<file path="src/rtl/reg_hazard_scoreboard.sv">
// ============================================================================
// Module   : reg_hazard_scoreboard
// Purpose  : ID-stage register scoreboard with per-register write-back
//            countdowns, per-port RAW hazard flags, stall/issue strobes and
//            occupancy/stall statistics. `SCOREBOARD_FWD_EN selects
//            EX/MEM-forwarding hazard threshold.
// Revision : 1.0 - initial release
// ============================================================================
`timescale 1ns/1ps
`default_nettype none

module reg_hazard_scoreboard #(
  parameter int REG_ADDR_WIDTH = 5,
  parameter int NUM_READ       = 2,
  parameter int CNT_WIDTH      = 3,
  parameter int ALU_LATENCY    = 1,
  parameter int LOAD_LATENCY   = 3
) (
  input  logic                               clk,
  input  logic                               rst,
  input  logic                               issue_valid,
  input  logic [NUM_READ-1:0]                rd_en,
  input  logic [NUM_READ*REG_ADDR_WIDTH-1:0] rd_addr,
  input  logic                               wr_en,
  input  logic [REG_ADDR_WIDTH-1:0]          wr_addr,
  input  logic                               wr_is_load,
  input  logic                               flush,
  output logic [NUM_READ-1:0]                hazard,
  output logic                               stall,
  output logic                               issue_fire,
  output logic [REG_ADDR_WIDTH:0]            busy_count,
  output logic [15:0]                        stall_cycles
);

  localparam int c_NUM_REGS = 2 ** REG_ADDR_WIDTH;
  localparam logic [CNT_WIDTH-1:0] c_ALU_LAT  = CNT_WIDTH'(ALU_LATENCY);
  localparam logic [CNT_WIDTH-1:0] c_LOAD_LAT = CNT_WIDTH'(LOAD_LATENCY);
`ifdef SCOREBOARD_FWD_EN
  // A counter of 1 means the value sits in EX/MEM and can be bypassed.
  localparam logic [CNT_WIDTH-1:0] c_THRESH = CNT_WIDTH'(2);
`else
  localparam logic [CNT_WIDTH-1:0] c_THRESH = CNT_WIDTH'(1);
`endif

  logic [CNT_WIDTH-1:0]      r_cnt      [c_NUM_REGS];
  logic [CNT_WIDTH-1:0]      w_cnt_next [c_NUM_REGS];
  logic [CNT_WIDTH-1:0]      w_wr_lat;
  logic [REG_ADDR_WIDTH:0]   w_busy_next;
  logic [REG_ADDR_WIDTH:0]   r_busy_count;
  logic [15:0]               r_stall_cycles;

  for (genvar i = 0; i < NUM_READ; i++) begin : g_hazard
    logic [REG_ADDR_WIDTH-1:0] w_addr;
    assign w_addr    = rd_addr[i*REG_ADDR_WIDTH +: REG_ADDR_WIDTH];
    assign hazard[i] = rd_en[i] && (w_addr != '0) && (r_cnt[w_addr] >= c_THRESH);
  end

  assign stall        = issue_valid && (|hazard);
  assign issue_fire   = issue_valid && !stall && !flush;
  assign w_wr_lat     = wr_is_load ? c_LOAD_LAT : c_ALU_LAT;
  assign busy_count   = r_busy_count;
  assign stall_cycles = r_stall_cycles;

  // New writes take the max with the decayed count so a younger short-latency
  // write never hides an older long-latency one (WAW).
  always_comb begin
    w_busy_next = '0;
    for (int r = 0; r < c_NUM_REGS; r++) begin
      w_cnt_next[r] = (r_cnt[r] != '0) ? (r_cnt[r] - CNT_WIDTH'(1)) : '0;
      if (flush || (r == 0)) begin
        w_cnt_next[r] = '0;
      end else if (issue_fire && wr_en && (wr_addr == REG_ADDR_WIDTH'(r)) &&
                   (w_cnt_next[r] < w_wr_lat)) begin
        w_cnt_next[r] = w_wr_lat;
      end
      if (w_cnt_next[r] != '0) begin
        w_busy_next = w_busy_next + 1'b1;
      end
    end
  end

  always_ff @(posedge clk or negedge rst) begin
    if (!rst) begin
      for (int r = 0; r < c_NUM_REGS; r++) begin
        r_cnt[r] <= '0;
      end
      r_busy_count   <= '0;
      r_stall_cycles <= '0;
    end else begin
      for (int r = 0; r < c_NUM_REGS; r++) begin
        r_cnt[r] <= w_cnt_next[r];
      end
      r_busy_count <= w_busy_next;
      if (stall && (r_stall_cycles != 16'hFFFF)) begin
        r_stall_cycles <= r_stall_cycles + 16'd1;
      end
    end
  end

endmodule

`default_nettype wire

</file>
<file path="config.mk">
export PLATFORM = ihp-sg13g2
export DESIGN_NAME = reg_hazard_scoreboard
export DESIGN_NICKNAME = d
export VERILOG_FILES = /design/src/rtl/reg_hazard_scoreboard.sv
export SDC_FILE = /design/constraint.sdc
export NUM_CORES = 1
export LEC_CHECK = 0
export ABC_CLOCK_PERIOD_IN_PS = 11100
export BUFFER_PORTS_ARGS = -buffer_cell sg13g2_buf_2
export CAP_MARGIN = 20
export CORE_MARGIN = 30
export CORE_UTILIZATION = 40
export CTS_BUF_LIST = sg13g2_buf_16
export CTS_CLUSTER_SIZE = 8
export DETAILED_ROUTE_END_ITERATION = 6
export GPL_ROUTABILITY_DRIVEN = 0
export HOLD_SLACK_MARGIN = 0.08
export PLACE_DENSITY = 0.55
export SETUP_SLACK_MARGIN = 0.05
export SLEW_MARGIN = 20
export SYNTH_ARGS = -nofsm -noshare
export SYNTH_HDL_FRONTEND = slang
export SYNTH_SLANG_ARGS = --single-unit
</file>
<file path="constraint.sdc">
create_clock -name clk -period 11.1 [get_ports clk]
set_input_delay 1.11 -clock clk [delete_from_list [all_inputs] [get_ports clk]]
set_output_delay 1.11 -clock clk [all_outputs]
set_load 0.05 [all_outputs]
</file>
==> impl_metrics.env, run 1 <==
export IMPL_dp_hpwl_mm=32.1
export IMPL_grt_max_degree=17
export IMPL_die_width_um=271
export IMPL_worstPathMaxFanout=8
export IMPL_ys_types=45
export IMPL_nWellTaps=0
export IMPL_htree_levels=5
export IMPL_ys_seq_area_frac=0.313
export IMPL_synthesis_nets=1380
export IMPL_vdd_drop_max_mv=1.24
export IMPL_ant_nets=0
export IMPL_clockBufferDepth=3
export IMPL_multiInputGateArea_um2=10600
export IMPL_cts_tree="done"
export IMPL_powerDensity_nw_per_um2=76.5
export IMPL_numCtsBuffers=49
export IMPL_cts_clk_slew_worst_paths_ns=0.02
export IMPL_wl_per_cell_um=28.8
export IMPL_critPathLaunchType="input port"
export IMPL_slew_viol_final=0
export IMPL_drc=0
export IMPL_num_antenna_cells=0
export IMPL_worstSetupPathType="input port to register"
export IMPL_ys_ff_latch=114
export IMPL_fin_crit_sh=0.550
export IMPL_yosysWarnings=1
export IMPL_core_region_area_um2=43800
export IMPL_fin_crit_ns=6.10
export IMPL_ctsHoldBuffers=0
export IMPL_setup_violations=0
export IMPL_cts_resized=0
export IMPL_grt_overflow=0
export IMPL_switchingPower_uw=285
export IMPL_status="complete, but fails checks"
export IMPL_leakage_nw=1600
export IMPL_total_power_mw=1.52
export IMPL_critPathArrivalTime_ns=6.27
export IMPL_required_ns=11.26
export IMPL_intPower_mw=1.24
export IMPL_synth_avg_cell_area_um2=13.2
export IMPL_io_pins=49
export IMPL_final_hold_viol_count=0
export IMPL_fin_skew_ns=0.00540
export IMPL_seq_power_share=0.378
export IMPL_nets=1450
export IMPL_viasPerCell=6.77
export IMPL_holdPathStages=1
export IMPL_dieHeight_um=271
export IMPL_clkLatencyLatePin_ns=0.29
export IMPL_start_util=0.407
export IMPL_grt_pass1_wl_mm=64.0
export IMPL_portBuffers=47
export IMPL_highest_layer="Metal4"
export IMPL_synthCells=1357
export IMPL_fmax_ghz=0.164
export IMPL_antenna_found_initial=0
export IMPL_cts_setup_buffers=0
export IMPL_drt_iter0_markers=613
export IMPL_syn2layout_area_growth_pct=11.6
export IMPL_switching_share=0.187
export IMPL_worst_slew_pin_slew_ns=0.508
export IMPL_rows=55
export IMPL_slew_headroom=0.797
export IMPL_vias=9735
export IMPL_tns_ns=0
export IMPL_drt_total_wl_mm=41.5
export IMPL_drv_fanout=1
export IMPL_dr_pass1_iters=5
export IMPL_grt_usage=0.0740
export IMPL_cts_root_buffer="buf_16"
export IMPL_dieArea_um2=73600
export IMPL_clock_sinks=114
export IMPL_regArea_um2=5580
export IMPL_drive_above_1_share=0.0945
export IMPL_netlist_area_um2=17900
export IMPL_endpoint_kind="register"
export IMPL_p_comb_frac=0.058
export IMPL_wl_metal3_mm=20.2
export IMPL_n_fill_cell=2689
export IMPL_cap_viol_max_count=0
export IMPL_dr_wl_metal4_mm=1.50
export IMPL_rsz0062_at_grt="false"
export IMPL_hold_path_class="register to register"
export IMPL_wirelength_metal2_mm=19.8
export IMPL_violations="fanout limit"
export IMPL_reg2regPathDepth=24
export IMPL_pwr_share_clk=0.563
export IMPL_grt_pass1_vias=9672
export IMPL_synth_ff_type="dfrbpq_1"
## layout by cell type (no fill, tap or decap), types with 3 or more instances in the layout
master	count
a21oi_2	3
nor2_1	174
nor2b_1	23
nor2_2	4
a21o_1	24
a21oi_1	126
mux4_1	4
nand2b_1	24
nor4_2	8
a22oi_1	29
nand3b_1	18
a221oi_1	43
or3_1	12
or2_2	4
and3_1	9
xor2_1	17
or4_1	12
buf_1	79
buf_16	49
nor4_1	33
nand4_1	22
dfrbpq_1	114
and2_1	52
o21ai_1	75
nor3_1	81
nand3_1	46
nand2_1	100
mux2_1	8
xnor2_1	55
nor3_2	7
or3_2	4
buf_2	47
inv_1	94
or2_1	26
## worst max-delay path, cell delays in order
cell and delay (ns):
buf_2 0.09, buf_1 0.14, buf_1 0.14, nor2_1 0.08, a22oi_1 0.08, mux4_1 0.20
or3_1 0.16, a221oi_1 0.32, nand2b_1 0.42, mux2_2 0.24, xor2_1 0.31, xnor2_1 0.34
xnor2_1 0.15, a221oi_1 0.24, o21ai_1 0.12, a221oi_1 0.35, nor3_1 0.15, o21ai_1 0.19
buf_1 0.19, a21oi_1 0.11, nor4_2 0.31, xor2_1 0.19, nand4_1 0.12, and2_2 0.12
xnor2_1 0.10, nand2b_2 0.13, mux2_1 0.16
## through the flow
| step | hold WS [ns] | instance area, um^2 | cells | utilization | worst slack (ns) |
|---|---|---|---|---|---|
| final | 0.289 | 19900 | 1439 | 0.455 | 5.00 |
| after global routing | 0.303 | 19900 | 1439 | 0.455 | 4.58 |
| after CTS | 0.292 | 19900 | 1439 | 0.455 | 5.07 |
| after detailed placement | 0.286 | 17600 | 1376 | 0.402 | 4.81 |
| after global placement | 0.279 | 17600 | 1376 | 0.402 | 4.96 |
| after floorplan | 0.283 | 17900 | 1357 | - | 6.21 |
## cells in the mapped netlist (3+ instances only)
master / count / area share
nor4_1: 33 / 0.020
a21o_1: 24 / 0.017
inv_1: 80 / 0.024
a221oi_1: 43 / 0.035
o21ai_1: 75 / 0.038
buf_8: 19 / 0.025
nand2b_1: 24 / 0.012
nand4_1: 22 / 0.013
nor3_1: 81 / 0.041
buf_2: 14 / 0.0071
mux4_1: 4 / 0.0085
xnor2_1: 55 / 0.045
mux2_1: 8 / 0.0081
or2_2: 4 / 0.0024
nor2b_1: 23 / 0.012
a21oi_1: 126 / 0.064
dfrbpq_1: 114 / 0.31
nor4_2: 8 / 0.0098
a22oi_1: 29 / 0.018
nor3_2: 7 / 0.0064
nand3_1: 46 / 0.023
nand3b_1: 18 / 0.013
and2_1: 52 / 0.026
nand2_1: 100 / 0.041
or4_1: 12 / 0.0098
nor2_2: 4 / 0.0024
xor2_1: 17 / 0.014
and3_1: 9 / 0.0064
nor2_1: 174 / 0.071
a21oi_2: 3 / 0.0024
buf_4: 16 / 0.013
or2_1: 26 / 0.013
buf_1: 58 / 0.024
or3_2: 4 / 0.0033
or3_1: 12 / 0.0085
## final timing paths
check / startpoint / to / slack (ns)
setup / recovery: rd_addr[1] / busy_count[3] / 5.00
hold / removal: stall_cycles[6] / stall_cycles[6] / 0.29
setup reg to reg: r_cnt[73] / busy_count[3] / 5.73
hold reg to reg: stall_cycles[6] / stall_cycles[6] / 0.29
min in group asynchronous: rst / r_cnt[71] / 1.08
max in group asynchronous: rst / r_cnt[92] / 9.25
## layer usage
layer,track usage,up-vias
Metal1,-,4959
Metal2,0.167,4563
Metal3,0.130,213
Metal4,0.00329,0
Metal5,0,-
## cell type report
class | instances | area share
repair buffers | 126 | 0.0502
flip-flops and latches | 114 | 0.280
clock buffers | 49 | 0.112
multi-input cells | 1053 | 0.531
clock inverters | 14 | 0.00383
tie cells | 1 | 0.000364
inverters | 82 | 0.0226
## state kept, by name (all words and copies together) (netlist names)
signal        cells
stall_cycles     16
r_cnt            93
busy_count        5
## cell families after synthesis
logic type      count (synthesis)  share of synthesized area
flops                         114                      0.313
simple gates                  667                      0.341
other cells                     1                   0.000407
compound gates                300                      0.174
mux                            14                     0.0189
buf+inv                       189                     0.0940
xor+xnor                       72                     0.0585
## power by group through the flow
stage          registers [mW]  logic (mW)  clock network [mW]
3_5_place_dp            0.580      0.0895                   0
3_3_place_gp            0.580      0.0896                   0
2_1_floorplan           0.594      0.0482                   0
5_1_grt                 0.578      0.0969               0.885
6_report                0.577      0.0891               0.859
4_1_cts                 0.577      0.0897               0.863
Power figures use the tool's default switching activity.
==> inputs of run 2 (changes only) <==
--- a/config.mk
+++ b/config.mk
@@ -5,7 +5,7 @@
 export SDC_FILE = /design/constraint.sdc
 export NUM_CORES = 1
 export LEC_CHECK = 0
-export ABC_CLOCK_PERIOD_IN_PS = 11100
+export ABC_CLOCK_PERIOD_IN_PS = 5000
 export BUFFER_PORTS_ARGS = -buffer_cell sg13g2_buf_2
 export CAP_MARGIN = 20
 export CORE_MARGIN = 30
@@ -15,7 +15,7 @@
 export DETAILED_ROUTE_END_ITERATION = 6
 export GPL_ROUTABILITY_DRIVEN = 0
 export HOLD_SLACK_MARGIN = 0.08
-export PLACE_DENSITY = 0.55
+export PLACE_DENSITY = 0.57
 export SETUP_SLACK_MARGIN = 0.05
 export SLEW_MARGIN = 20
 export SYNTH_ARGS = -nofsm -noshare
==> constraint.sdc (replaced) <==
create_clock -name clk -period 5 [get_ports clk]
set_input_delay 0.5 -clock clk [delete_from_list [all_inputs] [get_ports clk]]
set_output_delay 0.5 -clock clk [all_outputs]
set_load 0.05 [all_outputs]
==> run 2 against run 1 <==
The flow still finishes with violations (fanout limit). Global-route usage up 0.10 points. Count of clock-buffer cells in the layout unchanged. Critical path depth rose by 3. Via count is 2.5% higher.
==> impl_metrics.env, run 2 (synthesis gave the netlist of run 1 again) <==
export IMPL_status="complete, but fails checks"
export IMPL_violations="fanout limit"
export IMPL_nets=1491
export IMPL_worstPathMaxFanout=8
export IMPL_cts_root_buffer="buf_16"
export IMPL_syn2layout_area_growth_pct=13.8
export IMPL_drv_fanout=1
export IMPL_hold_path_class="register to register"
export IMPL_drc=0
export IMPL_final_common_cell="nor2_1"
export IMPL_hold_ws_ns=0.286
export IMPL_worstSetupPathType="input port to register"
export IMPL_cts_clk_slew_worst_paths_ns=0.02
export IMPL_fin_skew_ns=0.0177
export IMPL_dieArea_um2=73600
export IMPL_setup_violations=0
export IMPL_regMostFlops="r_cnt"
export IMPL_fin_crit_sh=0.930
export IMPL_final_core_util=0.464
export IMPL_wl_per_cell_um=28.4
export IMPL_core_region_area_um2=43800
export IMPL_nWellTaps=0
export IMPL_largest_register_ffs=93
export IMPL_total_power_mw=3.39
export IMPL_critPathArrivalTime_ns=4.82
export IMPL_dp_cells=1406
export IMPL_vdd_drop_max_mv=3.09
export IMPL_powerDensity_nw_per_um2=167
export IMPL_dieHeight_um=271
export IMPL_crit_top_cell="a221oi_1"
export IMPL_critPathLaunchType="input port"
export IMPL_required_ns=5.17
export IMPL_slowest_delay_ns=0.29
export IMPL_start_util=0.407
export IMPL_ant_nets=0
export IMPL_grt_usage=0.0751
export IMPL_layout_common_cells="nor2_1, a21oi_1, dfrbpq_1, buf_1, nand2_1"
export IMPL_grt_pass1_vias=9912
export IMPL_vias=9979
export IMPL_num_antenna_cells=0
export IMPL_slew_viol_final=0
export IMPL_grt_max_degree=17
export IMPL_viasPerCell=6.74
export IMPL_endpoint_kind="register"
export IMPL_worst_slew_pin_slew_ns=0.440
export IMPL_cap_viol_max_count=0
export IMPL_post_place_ws_ns=-0.108
export IMPL_clock_sinks=114
export IMPL_drive_above_1_share=0.106
export IMPL_clockBufferDepth=3
export IMPL_die_width_um=271
export IMPL_htree_levels=5
export IMPL_cp_slowest_cell="a22oi_1"
export IMPL_rsz0062_at_grt="false"
export IMPL_ctsHoldBuffers=0
export IMPL_drt_total_wl_mm=42.0
export IMPL_dp_hpwl_mm=33.0
export IMPL_slew_headroom=0.824
export IMPL_portBuffers=47
export IMPL_drt_iter0_markers=534
export IMPL_leakage_nw=1580
export IMPL_antenna_found_initial=0
export IMPL_final_cells=1480
export IMPL_clkLatencyLatePin_ns=0.30
export IMPL_rows=55
export IMPL_grt_pass1_wl_mm=64.9
export IMPL_io_pins=49
export IMPL_fmax_ghz=0.215
export IMPL_numCtsBuffers=49
export IMPL_worst_slack_ns=0.350
export IMPL_final_hold_viol_count=0
export IMPL_fin_crit_ns=4.65
export IMPL_cts_tree="done"
export IMPL_grt_overflow=0
export IMPL_dr_pass1_iters=5
## run 2: cell type report
class,count,area [um^2]
sequential,114,5580
inverter,82,450
clock buffer,49,2220
timing repair buffer,167,1330
multi-input combinational,1053,10600
clock inverter,14,76.2
tie,1,7.26
fill,2673,23500
## run 2: where the power goes
part | switching (mW) | internal [mW] | total (mW)
Sequential | 0.0148 | 1.26 | 1.28
Combinational | 0.139 | 0.0624 | 0.202
Clock | 0.484 | 1.43 | 1.91
## run 2: per-layer routing
layer / vias to the layer above / wire, um / global-route usage
Metal1: 5050 / - / -
Metal2: 4640 / 20200 / 0.174
Metal3: 277 / 19900 / 0.128
Metal4: 12 / 1920 / 0.00241
Metal5: - / 66 / 0
## run 2: worst max-delay path: cells and delay by family
kind | cells | cell delay (ns)
and+or+nand+nor | 10 | 1.40
muxes | 1 | 0.16
buffers and inverters | 8 | 1.04
AOI/OAI and AO/OA | 7 | 1.11
xor gates and xnor gates | 4 | 0.56
## run 2: final timing paths
check / start / to / slack (ns) / cells after the start
worst min-delay path: stall_cycles[6] / stall_cycles[6] / 0.29 / 1
worst max register to register: r_cnt[22] / busy_count[3] / 0.38 / 28
worst max-delay path: rd_addr[7] / busy_count[3] / 0.35 / 30
min in group asynchronous: rst / stall_cycles[10] / 0.64 / 2
max in group asynchronous: rst / busy_count[1] / 3.26 / 6
worst min register to register: stall_cycles[6] / stall_cycles[6] / 0.29 / 1
## run 2: metrics by stage
step,area (um^2),TNS (ns)
2_1_floorplan,17900,0
3_3_place_gp,17900,0
3_5_place_dp,17900,-0.192
4_1_cts,20200,0
5_1_grt,20300,0
6_report,20300,0
## run 2: repair_timing
action,in CTS,in global routing
setup endpoints to repair,0,4
setup buffers,0,11
gates resized for setup,0,8
